===== config.mk =====
export PLATFORM = ihp-sg13g2
export DESIGN_NAME = decode_seq
export DESIGN_NICKNAME = d
export VERILOG_FILES = /design/src/rtl/decode_seq.sv
export SDC_FILE = /design/constraint.sdc
export NUM_CORES = 1
export LEC_CHECK = 0
export BUFFER_PORTS_ARGS = -buffer_cell sg13g2_buf_2
export CAP_MARGIN = 20
export CORE_MARGIN = 18
export CORE_UTILIZATION = 50
export DETAILED_ROUTE_END_ITERATION = 16
export GPL_ROUTABILITY_DRIVEN = 1
export PLACE_DENSITY = 0.82
export SLEW_MARGIN = 10
export SYNTH_ARGS = -nofsm -noshare
export SYNTH_HDL_FRONTEND = slang
export SYNTH_SLANG_ARGS = --single-unit

===== constraint.sdc =====
create_clock -name clk -period 1.1 [get_ports clk]
set_input_delay 0.055 -clock clk [delete_from_list [all_inputs] [get_ports clk]]
set_output_delay 0.055 -clock clk [all_outputs]
set_load 0.02 [all_outputs]

===== src/rtl/decode_seq.sv =====
// decode_seq: self-sequencing instruction decoder.
// Accepts one instruction at a time, latches it, and walks a one-hot stage
// vector through N_STG stages. Decoded fields and datapath selects are derived
// only from the latched word and the stage register, so no output depends
// combinationally on inst. A memory stall freezes the whole sequence.
//
// Handshake: an instruction transfers on a rising clk edge where
// inst_valid && inst_ready. inst_ready is high while idle, and in the final
// stage when not stalled, so a new instruction can follow with no bubble.
// inst_valid is not required to stay high without inst_ready.
//
// The FSM state is fully visible on the stage output: all-zero means IDLE,
// a single set bit s means RUN(s).

module decode_seq #(
  parameter int IMM_W = 16,
  parameter int RA_W  = 4,
  parameter int N_STG = 4,
  localparam int IW   = IMM_W + 3 * RA_W + 4
) (
  input  logic             clk,
  input  logic             rst_n,
  input  logic             inst_valid,
  input  logic [IW-1:0]    inst,
  output logic             inst_ready,
  input  logic             stall,
  input  logic             dbg_req,
  output logic [N_STG-1:0] stage,
  output logic [3:0]       opc,
  output logic [RA_W-1:0]  sa1,
  output logic [RA_W-1:0]  sa2,
  output logic [RA_W-1:0]  da,
  output logic [IMM_W-1:0] imm,
  output logic [3:0]       alu_ctrl,
  output logic             pfc_ctrl,
  output logic             s2_sel,
  output logic [2:0]       din_sel,
  output logic [4:0]       addr_sel,
  output logic             retire,
  output logic             illegal
);

  // Opcode encodings
  localparam logic [3:0] OPC_CALC  = 4'b0000;
  localparam logic [3:0] OPC_CALCI = 4'b0001;
  localparam logic [3:0] OPC_LOAD  = 4'b0011;
  localparam logic [3:0] OPC_STORE = 4'b0111;
  localparam logic [3:0] OPC_CALIF = 4'b1111;

  // Register write source (one-hot)
  localparam logic [2:0] DIN_SR2 = 3'b001;
  localparam logic [2:0] DIN_ALU = 3'b010;
  localparam logic [2:0] DIN_RA  = 3'b100;

  // Memory address mux (one-hot)
  localparam logic [4:0] ADDR_NONE = 5'b00000;
  localparam logic [4:0] ADDR_ALU  = 5'b00001;
  localparam logic [4:0] ADDR_SA1  = 5'b00010;
  localparam logic [4:0] ADDR_SA2  = 5'b00100;
  localparam logic [4:0] ADDR_DA   = 5'b01000;
  localparam logic [4:0] ADDR_DBG  = 5'b10000;

  localparam logic [N_STG-1:0] STG_FIRST = {{(N_STG-1){1'b0}}, 1'b1};

  typedef enum logic [0:0] {
    ST_IDLE = 1'b0,
    ST_RUN  = 1'b1
  } state_t;

  state_t             state_q, state_d;
  logic [N_STG-1:0]   stage_q, stage_d;
  logic [IW-1:0]      word_q, word_d;
  logic               illegal_q, illegal_d;

  logic               in_last;
  logic               accept;
  logic               inst_legal;

  // True for the five defined opcodes.
  function automatic logic opc_is_legal(input logic [3:0] o);
    logic ok;
    ok = 1'b0;
    case (o)
      OPC_CALC, OPC_CALCI, OPC_LOAD, OPC_STORE, OPC_CALIF: ok = 1'b1;
      default: ok = 1'b0;
    endcase
    return ok;
  endfunction

  assign in_last    = (state_q == ST_RUN) && stage_q[N_STG-1];
  assign inst_ready = (state_q == ST_IDLE) || (in_last && !stall);
  assign retire     = in_last && !stall;
  assign accept     = inst_valid && inst_ready;
  assign inst_legal = opc_is_legal(inst[3:0]);

  // State, stage, latched word and illegal pulse registers; reset wins over all.
  always_ff @(posedge clk) begin
    if (!rst_n) begin
      state_q   <= ST_IDLE;
      stage_q   <= '0;
      word_q    <= '0;
      illegal_q <= 1'b0;
    end else begin
      state_q   <= state_d;
      stage_q   <= stage_d;
      word_q    <= word_d;
      illegal_q <= illegal_d;
    end
  end

  // Next-state: accept, advance the one-hot stage, chain or return to idle.
  always_comb begin
    state_d   = state_q;
    stage_d   = stage_q;
    word_d    = word_q;
    illegal_d = 1'b0;
    case (state_q)
      ST_IDLE: begin
        if (accept) begin
          if (inst_legal) begin
            state_d = ST_RUN;
            stage_d = STG_FIRST;
            word_d  = inst;
          end else begin
            illegal_d = 1'b1;
          end
        end
      end
      ST_RUN: begin
        if (!stall) begin
          if (stage_q[N_STG-1]) begin
            if (accept && inst_legal) begin
              stage_d = STG_FIRST;
              word_d  = inst;
            end else begin
              state_d   = ST_IDLE;
              stage_d   = '0;
              illegal_d = accept;
            end
          end else begin
            stage_d = {stage_q[N_STG-2:0], 1'b0};
          end
        end
      end
      default: begin
        state_d = ST_IDLE;
        stage_d = '0;
      end
    endcase
  end

  // Latched fields, laid out as {imm, da, sa2, sa1, opc}.
  assign opc     = word_q[3:0];
  assign sa1     = word_q[4 +: RA_W];
  assign sa2     = word_q[4 + RA_W +: RA_W];
  assign da      = word_q[4 + 2 * RA_W +: RA_W];
  assign imm     = word_q[4 + 3 * RA_W +: IMM_W];
  assign stage   = stage_q;
  assign illegal = illegal_q;

  // Per-instruction decode from the latched opcode.
  always_comb begin
    alu_ctrl = 4'b0000;
    pfc_ctrl = 1'b0;
    s2_sel   = 1'b1;
    din_sel  = DIN_RA;
    case (opc)
      OPC_CALC: begin
        alu_ctrl = imm[3:0];
        s2_sel   = 1'b0;
        din_sel  = DIN_ALU;
      end
      OPC_CALCI: begin
        alu_ctrl = sa2[3:0];
        din_sel  = DIN_ALU;
      end
      OPC_LOAD, OPC_STORE: begin
        din_sel = DIN_SR2;
      end
      OPC_CALIF: begin
        pfc_ctrl = 1'b1;
      end
      default: begin
        din_sel = DIN_RA;
      end
    endcase
  end

  // Memory address select per stage; the debug slot is only offered while idle.
  always_comb begin
    addr_sel = ADDR_NONE;
    if (state_q == ST_IDLE) begin
      if (dbg_req) addr_sel = ADDR_DBG;
    end else if (stage_q[0]) begin
      addr_sel = ADDR_SA1;
    end else if (stage_q[1]) begin
      addr_sel = (opc == OPC_LOAD) ? ADDR_ALU : ADDR_SA2;
    end else if (stage_q[2]) begin
      addr_sel = (opc == OPC_STORE) ? ADDR_ALU : ADDR_DA;
    end
  end

endmodule


==> After elaboration in Yosys (flattened, before gate mapping) <==
Cells that the tools add are included.
{ "totals": {"in_bits": 37, "regBits": 38} }
{ "classes": {"n_mux": 36, "reduce_logical": 13, "n_eq_ne": 13, "bitwise_logic": 1} }
{ "ops": {"columns": ["op", "count"], "rows": [
  ["2-to-1 mux 32 bit", 5],
  ["case mux 32 bit (2 select lines)", 1],
  ["2-to-1 mux 4 bit", 8],
  ["case mux 4 bit (2 select lines)", 2],
  ["2-to-1 mux 1 bit", 14],
  ["2-to-1 mux 5 bit", 2],
  ["== test 4 x 1 -> 1 bit, second input constant", 2],
  ["== test 4 x 2 -> 1 bit, second input constant", 2],
  ["== test 4 x 3 -> 1 bit, second input constant", 2],
  ["== test 4 bit, second input constant", 2],
  ["logical NOT 4 bit", 2],
  ["!= test 2 bit, second input constant", 3],
  ["case mux 3 bit (2 select lines)", 1],
  ["AND reduction 5 bit", 1],
  ["OR reduction 5 bit", 1],
  ["logical AND 1 bit", 4],
  ["!= test 2 x 1 -> 1 bit, second input constant", 2],
  ["case mux 1 bit (2 select lines)", 2],
  ["OR reduction 2 bit", 2],
  ["2-to-1 mux 3 bit", 1],
  ["AND reduction 3 bit", 1],
  ["logical NOT 1 bit", 1],
  ["logical OR 1 bit", 1],
  ["NOT 1 bit", 1]
]} }

==> Longest topological paths before layout <==
Gate-level depths: netlist of the first run.
{ "depth": {"ltp_word": 9, "ltp_mapped": 6, "mapped_depth_nobuf": 4} }

==> Least setup slack after synthesis of the first run <==
Ideal clock, no wire load.
{ "synth_path": {"path_type": "flip-flop to flip-flop", "from": "reg stage_q[3], in the netlist stage[3]", "to": "reg word_q[2]", "slack_ps": -140, "path_buffers": 2, "t_arrival_ps": 1118, "setup_time_ps": 122, "t_required_ps": 978, "stages_incl_launch_ff": 7, "synth_period_minus_slack_ps": 1240, "path_cell_list": "dfrbpq_1 -> inv_4 -> o21ai_1 -> nor2b_2 -> buf_8 -> buf_16 -> mux2_1"} }
{ "synth_via": {"elab_chain_cells": 7, "elab_cells_between_ends": 9, "classes_between": "3 x eq/ne; 6 x reduce/logical"} }
{ "synth_lines": {"columns": ["element", "line", "text"], "rows": [
  ["from (decl)", "71", "logic [N_STG-1:0] stage_q, stage_d;"],
  ["from (signal assigned)", "105", "stage_q <= stage_d;"],
  ["logical AND 1 bit (*)", "90", "assign in_last = (state_q == ST_RUN) && stage_q[N_STG-1];"],
  ["logical AND 1 bit (*)", "91", "assign inst_ready = (state_q == ST_IDLE) || (in_last && !stall);"],
  ["logical OR 1 bit (*)", "91", null],
  ["named net inst_ready", "25", "output logic inst_ready,"],
  ["logical AND 1 bit (*)", "93", "assign accept = inst_valid && inst_ready;"],
  ["logical AND 1 bit", "132", "if (accept && inst_legal) begin"],
  ["!= test 2 x 1 -> 1 bit (no line)", null, null],
  ["AND reduction 5 bit (no line) (*)", null, null],
  ["to (signal assigned)", "106", "word_q <= word_d;"],
  ["to (decl)", "72", "logic [IW-1:0] word_q, word_d;"]
]} }
Mark *: on every way through the listed nets, which the timed path passes. The rest lies on a longest branch.
A chain may end at the register's enable or synchronous reset.

==> Final worst setup path of the first run <==
{ "layout_path": {"from": "reg stage_q[3], in the netlist stage[3]", "to": "reg word_q[21]"} }
{ "layout_via": {"elab_chain_cells": 7, "elab_cells_between_ends": 9, "classes_between": "3 x eq/ne; 6 x reduce/logical"} }
{ "layout_lines": {"columns": ["element", "line"], "rows": [
  ["logical AND 1 bit", "90"],
  ["logical AND 1 bit", "91"],
  ["logical OR 1 bit", "91"],
  ["logical AND 1 bit", "93"],
  ["logical AND 1 bit", "132"],
  ["!= test 2 x 1 -> 1 bit (no line)", null],
  ["AND reduction 5 bit (no line) (*)", null]
]} }
Every way passes the cells marked *; elsewhere a longest branch is shown, timed or not.

==> results.toml, run 1 <==
[clocking]
cts_tree = "built"
clk_latency_ps = 220
htreeDepth = 3
clock_path_buffers = 2
clock-sinks = 38
cts_root_buf = "buf_4"
numCtsBuffers = 9
clk_pin_slew_worst_paths_ps = 40

[synth]
netlist_area_mm2 = 0.00378
ys_ff_latch = 38
synth_largest_area_cell = "dfrbpq_1"
syn_area_per_cell_um2 = 18.2
synth_compound_area_share_pct = 2.88
synthMuxAreaShare_pct = 15.3
synth-xor-area-share_pct = 0
synth-warning-count = 1
yosys.area_share.simple_pct = 25.5
synth_area_leaders = "dfrbpq_1, mux2_1, and2_1, buf_16, nand2b_1"
syn_inst = 208
netlist.area_leader.share_pct = 49.2
synth_comb_area_leader = "simple AND/OR/NAND/NOR gates"
synth.yosys.seq_area_share_pct = 49.2
synth.distinct_cells = 23

[setup_path]
critPathRequiredTime_ps = 1200
endpoint_kind = "register"
path_class = "reg -> reg"
startpoint_type = "register"
crit_path_cell_trace = "inv_4 > o21ai_1 > nor2b_2 > buf_4 > mux2_1"
critPathMaxFanout = 7
crit_slowest_cell = "nor2b_2"
worstPathArrival_ps = 1170
reg2regPathDepth = 5
max_stage_delay_ps = 220

[timing]
whs_ps = 82.7
tightest_slew_ps = 162
fmax_mhz = 940
setup_viol = 0
fin_crit_sh_pct = 96.7
final_hold_viol_count = 0
fanout_violations = 0
max_slew_margin_pct = 93.6
rsz0062_at_grt = "yes"
fin_crit_ps = 1060
skew_ps = 2.48
finalSetupTns_ps = 0
drv_slew = 0
worst_slack_ps = 36.2

[layout]
nNetsFinal = 393
syn_to_final_growth_pct = 33.0
layout-drive-gt1-share_pct = 29.4
finalNonFillerCells = 361
antenna_cells = 0
fillers = 363

[detailed_routing]
drc = 0
viasPerCell = 4.62
wl_metal2_mm = 4.29
drt_iter0_drc = 54
wl_per_cell_um = 20.8
wl_metal3_mm = 3.11
dr_wl_metal4_um = 101
vias = 1668
drt_wl_total_mm = 7.51
drtPass1Iterations = 4
drtAntennaViolNets = 0

[die]
die_y_um = 123
core_mm2 = 0.00719
initial_core_util_pct = 52.7
die-width_um = 123
tap_cells = 0
ios = 90
floorplan.rows = 22
dieArea_mm2 = 0.0151

[grt]
grt_pass1_vias = 1806
antenna_found_initial = 0
grt_first_pass_wirelength_mm = 11.6
grt_max_degree = 9
grtUsageTotal_pct = 6.88
overflow = 0

[run_status]
outcome = "complete, no violations"

[place]
place.gp.congestion = 0.532
dp.cells = 343
dpl.hpwl_mm = 6.23
dp_slack_ps = -2.95
port-buffer-count = 89

[job]
maxCapViolations = 0

[hold_path]
hold_class = "in -> reg"
hold_depth = 4

[power]
total_power_w = 0.00306
vdd_drop_max_mv = 8.36
total_leakage_power_nw = 164
p_per_area_mw_per_mm2 = 609
## final timing paths
kind / from / endpoint / slack (ps)
max: stage[3] / word_q[21] / 40
min: stall / stage[2] / 80
max reg2reg: stage[3] / word_q[21] / 40
min reg2reg: stage[2] / stage[2] / 330
## per-layer routing
metal / up-vias / share of wire [%] / GRT usage, %
Metal1: 976 / - / -
Metal2: 676 / 57 / 18.4
Metal3: 16 / 41 / 10.2
Metal4: 0 / 1.3 / 0
Metal5: - / 0 / 0
## state kept, by name (all words and copies together) (netlist names)
signal	flops
state_q	1
stage	4
word_q	32
illegal	1
## cell usage after synthesis (all sizes together)
cell and count:
nand3 5, nand2 6, nand4 4, o21ai 4, buf 13, a21oi 8, or3 1, nor4 2
nor2b 3, mux2 32, and2 63, dfrbpq 38, tiehi 1, nor2 8, inv 6, nand2b 11
nor3 1, nand3b 1, and4 1
## cell type report
cell class	count	area [µm²]	area share, %
tie cells	38	276	5.48
repair buffers	113	1030	20.4
clock buffers	14	167	3.32
flip-flops and latches	38	1860	37.0
multi-input cells	150	1650	32.8
clock inverters	2	10.9	0.216
inverters	6	38.1	0.757
## report_power, final
| group | switching, W | internal [W] |
|---|---|---|
| registers | 0.0000278 | 0.00195 |
| clock network | 0.000322 | 0.000356 |
| logic | 0.000198 | 0.000207 |
| total | 0.000548 | 0.00251 |
## critical path, delay by kind of cell (launching register included)
kind / cells / cell delay [ps]
compound gates: 1 / 130
simple gates: 1 / 220
buf+inv: 2 / 220
flops: 1 / 210
mux: 1 / 170
## kinds of logic after synthesis
family,after synthesis
and+or+nand+nor,106
DFF,38
muxes,32
buffers and inverters,19
AOI/OAI and AO/OA,12
other,1
## cell usage in the layout, fill, tap and decap left out
master          n
nand3_1         5
and2_1         63
nand4_1         4
buf_8           1
inv_1           7
nand2_1         6
nor2b_1         2
o21ai_1         4
buf_2          91
nand3b_1        1
and4_1          1
tiehi          38
nor4_1          2
nand2b_1       11
buf_4          11
nor3_1          1
nor2b_2         1
or3_1           1
dfrbpq_2        1
buf_1          23
dfrbpq_1       37
a21oi_1         8
mux2_1         32
inv_4           1
dlygate4sd3_1   1
nor2_1          8
## per-stage QoR
stage / util (%) / cell area, µm²
floorplan: - / 4060
global placement: 67.1 / 4820
detailed placement: 67.1 / 4820
CTS: 69.9 / 5020
global route: 70.1 / 5030
finish: 70.1 / 5030
## repair_timing
action,CTS,global route
endpoints found under the hold margin,1,0
gates cloned,0,0
setup buffers,1,0
resized for setup,0,2
endpoints found under the setup margin,17,26
hold buffers,1,0
No activity file was read; power rests on OpenSTA's default activity.
==> run 2, diff against run 1 <==
--- a/config.mk
+++ b/config.mk
@@ -12,6 +12,7 @@
 export DETAILED_ROUTE_END_ITERATION = 16
 export GPL_ROUTABILITY_DRIVEN = 1
 export PLACE_DENSITY = 0.82
+export SETUP_SLACK_MARGIN = 0.2
 export SLEW_MARGIN = 10
 export SYNTH_ARGS = -nofsm -noshare
 export SYNTH_HDL_FRONTEND = slang
==> run 2 against run 1 <==
Sequential power barely moved. Global-route usage rose by 0.33 points. Cell count rose by 4.7%. Worst hold slack barely moved. Wire length rose by 10%. Combinational power rose by 26%. Flip-flop and latch count did not move. Clock power barely moved. Sequential share of layout area fell by 3.2 points. Via count rose by 6.5%. Utilization rose by 7.3 points. Power rose by 3.7%. Largest power group unchanged. Highest routed layer unchanged.
==> results.toml, run 2 (synthesized netlist as in run 1, its figures left out) <==
[setup_path]
endpoint_kind = "register"
reg2reg_from = "stage[3]"
path_class = "reg -> reg"
crit_start = "stage[3]"
r2r_end = "word_q[14]"
reg2regPathDepth = 6
worstPathArrival_ps = 1150
startpoint_type = "register"
critPathRequiredTime_ps = 1200
critPathMaxFanout = 8
reg2reg_slack_ps = 50
cp-endpoint = "word_q[14]"

[timing]
whs_ps = 82.8
worst_slack_ps = 49.7
fin_crit_ps = 1050
finalSetupTns_ps = 0
drv_slew = 0
max_slew_margin_pct = 93.5
skew_ps = 3.88
fin_crit_sh_pct = 95.5
setup_viol = 0
final_hold_viol_count = 0
fmax_mhz = 952
tightest_slew_ps = 163
fanout_violations = 0
rsz0062_at_grt = "yes"

[run_status]
outcome = "complete, no violations"

[power]
vdd_drop_max_mv = 8.41
p_clk_share_pct = 21.3
p_per_area_mw_per_mm2 = 572
power_frac_seq_pct = 62.5
total_leakage_power_nw = 149
switching_share_pct = 18.1
power.internal_w = 0.00260
combPwrFrac_pct = 16.1
switchingPower_w = 0.000575

[die]
tap_cells = 0
die_y_um = 123
floorplan.rows = 22
core_mm2 = 0.00719
dieArea_mm2 = 0.0151
die-width_um = 123
ios = 90
initial_core_util_pct = 52.7

[grt]
grtUsageTotal_pct = 7.21
grt_pass1_vias = 1880
grt_max_degree = 9
overflow = 0
grt_first_pass_wirelength_mm = 12.1
antenna_found_initial = 0

[detailed_routing]
viasPerCell = 4.70
drt_wl_total_mm = 8.28
drtPass1Iterations = 4
drtAntennaViolNets = 0
drc = 0
dr_wl_metal4_um = 207
wl_metal2_mm = 4.82
vias = 1777
drt_iter0_drc = 89
wl_metal3_mm = 3.26
wl_per_cell_um = 21.9

[layout]
largest_register = "word_q"
final_common_cell = "buf_2"
nNetsFinal = 410
post-route-util_pct = 77.3
final_cell_mix = "buf_2, and2_1, tiehi"
antenna_cells = 0
finalNonFillerCells = 378
layout-drive-gt1-share_pct = 37.0
largest_reg_flops = 32
syn_to_final_growth_pct = 46.8

[place]
dp_slack_ps = -2.95
dpl.hpwl_mm = 6.23
dp.cells = 343
port-buffer-count = 89
place.gp.congestion = 0.532

[job]
maxCapViolations = 0

[clocking]
cts_tree = "built"
numCtsBuffers = 9
clk_pin_slew_worst_paths_ps = 40
cts_root_buf = "buf_4"
clk_latency_ps = 220
htreeDepth = 3
clock_path_buffers = 2
clock-sinks = 38

[hold_path]
hold_class = "in -> reg"
run 2: cell count changes in the layout (fill, tap and decap cells not counted), moves of 4 or more:
cell	delta
buf_8	+10
dfrbpq_1	-8
dfrbpq_2	+8
buf_1	+6
a21oi_1	-5
a21oi_2	+5
buf_16	+4
run 2: final cells by class:
class	count	area, µm²
fillers	304	1630
flip-flops and latches	38	1880
clock inverters	2	10.9
multi-input cells	150	1730
repair buffers	130	1450
clock buffers	14	167
tie cells	38	276
inverters	6	41.7
run 2: what timing repair did:
item,CTS,global route
pin swaps,2,5
hold buffers,1,0
gates resized for setup,24,26
hold endpoints to repair,1,0
setup endpoints to repair,45,47
setup buffers,7,11
run 2: worst min-delay path by stage:
stage / startpoint / endpoint / slack, ps / cells after the start
detailed placement: inst_valid / illegal / 220 / 2
global placement: inst_valid / illegal / 220 / 2
floorplan: inst_valid / illegal / 150 / 1
finish: inst[25] / word_q[25] / 80 / 3
CTS: stall / stage[2] / 70 / 4
global route: inst[25] / word_q[25] / 60 / 3
run 2: worst max-delay path: stages, from the launching register on:
cell and delay (ps):
dfrbpq_2 210, inv_4 30, o21ai_1 150, nor2b_2 200, buf_8 120, buf_16 80
mux2_1 160
run 2: per-layer routing:
| layer | track usage, % | up-vias | part of all wire (%) |
|---|---|---|---|
| Metal1 | - | 1012 | - |
| Metal2 | 19.4 | 730 | 58 |
| Metal3 | 10.4 | 35 | 39 |
| Metal4 | 0.306 | 0 | 2.5 |
| Metal5 | 0 | - | 0 |
run 2: power groups by stage:
stage	logic, W	clock network, W	registers (W)
floorplan	0.000237	0	0.00203
global placement	0.000391	0	0.00200
CTS	0.000464	0.000701	0.00198
finish	0.000512	0.000678	0.00199
detailed placement	0.000400	0	0.00200
global route	0.000552	0.000756	0.00199
run 2: through the flow:
step / total power [W] / area, µm²
detailed placement: 0.00240 / 4820
floorplan: 0.00227 / 4060
finish: 0.00318 / 5560
global placement: 0.00239 / 4820
CTS: 0.00315 / 5310
global route: 0.00330 / 5560
==> run 3, diff against run 2 <==
--- a/config.mk
+++ b/config.mk
@@ -5,10 +5,11 @@
 export SDC_FILE = /design/constraint.sdc
 export NUM_CORES = 1
 export LEC_CHECK = 0
+export ABC_AREA = 1
 export BUFFER_PORTS_ARGS = -buffer_cell sg13g2_buf_2
 export CAP_MARGIN = 20
 export CORE_MARGIN = 18
-export CORE_UTILIZATION = 50
+export CORE_UTILIZATION = 48
 export DETAILED_ROUTE_END_ITERATION = 16
 export GPL_ROUTABILITY_DRIVEN = 1
 export PLACE_DENSITY = 0.82
==> run 3 against run 2 <==
Utilization increased by 2.8 points. Cell count rose by 1.6%. Sequential share of layout area rose by 1.7 points. Worst setup slack worse by 19 ps. First-iteration DRC count is 20% lower. Die area fell by 5.9%. Highest routed layer is now Metal5. Maximum frequency fell by 1.7%. Wire length up 5.9%. Power up 6.1%. Non-clock buffer count unchanged.
==> results.toml, run 3 <==
[timing]
fmax_mhz = 936
rsz0062_at_grt = "yes"
fanout_violations = 0
max_slew_margin_pct = 91.9
final_hold_viol_count = 0
skew_ps = 5.94
fin_crit_sh_pct = 97.2
drv_slew = 0
fin_crit_ps = 1070
worst_slack_ps = 31.1
finalSetupTns_ps = 0
setup_viol = 0
tightest_slew_ps = 202

[detailed_routing]
wl_metal2_mm = 5.16
wl_metal3_mm = 3.30
drt_iter0_drc = 71
drt_wl_total_mm = 8.77
drc = 0
dr_wl_metal4_um = 278
wl_per_cell_um = 22.8
drtPass1Iterations = 4
vias = 1909
viasPerCell = 4.97
drtAntennaViolNets = 0

[power]
total_power_w = 0.00337
p_per_area_mw_per_mm2 = 638
total_leakage_power_nw = 127
vdd_drop_max_mv = 11.2

[clocking]
htreeDepth = 3
clk_latency_ps = 230
clock-sinks = 38
cts_root_buf = "buf_4"
numCtsBuffers = 9
clk_pin_slew_worst_paths_ps = 40
cts_tree = "built"
clock_path_buffers = 2
hold_buffers = 0

[die]
floorplan.rows = 21
dieArea_mm2 = 0.0142
tap_cells = 0
core_mm2 = 0.00659
die_y_um = 119
die-width_um = 119
initial_core_util_pct = 50.5
ios = 90

[layout]
largest_reg_flops = 32
layout-drive-gt1-share_pct = 41.1
largest_register = "word_q"
fillers = 279
nNetsFinal = 417
syn_to_final_growth_pct = 58.6
regArea_mm2 = 0.00187
multi_input_area_mm2 = 0.00118
final_common_cell = "buf_2"
antenna_cells = 0
final_cell_mix = "buf_2, inv_1, tiehi"

[setup_path]
reg2reg_slack_ps = 50
endpoint_kind = "output pin"
worstPathArrival_ps = 1010
startpoint_type = "register"
critPathMaxFanout = 4
path_class = "reg -> out"
reg2regPathDepth = 7
critPathRequiredTime_ps = 1040

[synth]
synthMuxAreaShare_pct = 0
yosysMostFrequentCell = "inv_1"
ys_ff_latch = 38
synth-xor-area-share_pct = 0
syn_inst = 214
synth_largest_area_cell = "dfrbpq_1"
syn_area_per_cell_um2 = 15.6
synthFlopType = "dfrbpq_1"
synth-warning-count = 1
netlist_area_mm2 = 0.00333
synth.yosys.seq_area_share_pct = 55.9
netlist.area_leader.share_pct = 55.9
synth_common_cells = "inv_1, dfrbpq_1, a21oi_1, o21ai_1, nand2_1"
synth_comb_area_leader = "compound AO/OA/AOI/OAI gates"
yosys.area_share.simple_pct = 12.0
synth_compound_area_share_pct = 20.0
synth.distinct_cells = 21
synth_area_leaders = "dfrbpq_1, a21oi_1, o21ai_1, inv_1, nand2_1"

[run_status]
outcome = "complete, no violations"

[place]
dpl.hpwl_mm = 6.05
place.gp.congestion = 0.509
dp_slack_ps = 84.3
port-buffer-count = 89

[hold_path]
hold_depth = 3
hold_class = "in -> reg"

[grt]
grt_max_degree = 9
grt_first_pass_wirelength_mm = 12.0
grtUsageTotal_pct = 7.80
antenna_found_initial = 0
grt_pass1_vias = 1834
overflow = 0

[job]
maxCapViolations = 0
==> run 3: final timing paths <==
check / start / endpoint
hold / removal: inst[27] / word_q[27]
setup / recovery: word_q[2] / addr_sel[0]
hold reg to reg: word_q[15] / word_q[15]
setup reg to reg: stage[3] / word_q[14]
==> run 3: kinds of logic (layout without fill, tap and decap cells) <==
logic type / Yosys count / count (layout)
other: 1 / 38
AND/OR/NAND/NOR: 46 / 46
buffers and inverters: 56 / 189
AO/OA/AOI/OAI: 73 / 73
flip-flops: 38 / 38
==> run 3: cell type report <==
cell class | instances | area share [%]
sequential | 38 | 35.5
timing repair buffer | 130 | 29.0
multi-input combinational | 119 | 22.3
tie | 38 | 5.22
inverter | 44 | 4.77
clock buffer | 13 | 3.02
clock inverter | 2 | 0.206
==> run 3: per-stage QoR <==
stage                     cell area (µm²)  std cells  util [%]  hold WS (ps)
after floorplan                      3630        251         -           195
after global placement               4440        344      67.4           259
after detailed placement             4440        344      67.4           260
after CTS                            4980        377      75.6          16.9
after global routing                 5280        384      80.1          5.96
final                                5280        384      80.1          28.3
==> run 3: worst max-delay path, cell delays in order (launching register included) <==
cell      delay, ps
dfrbpq_2        200
inv_2            60
nor4_2          200
a21oi_2         110
nor4_2           90
buf_2           130
==> run 3: report_power, final <==
group,switching (W),internal [W]
Sequential,0.0000479,0.00201
Combinational,0.000342,0.000303
Clock,0.000323,0.000346
==> run 3: timing repair <==
action	4_1_cts	5_1_grt
pin swaps	14	13
setup endpoints to repair	41	51
setup buffers	18	7
resized for setup	31	33
==> run 3: per-layer routing <==
layer	GRT usage [%]	vias to the layer above	part of all wire (%)
Metal1	-	1023	-
Metal2	21.7	833	59
Metal3	10.9	49	38
Metal4	0	4	3.2
Metal5	0	-	0.36
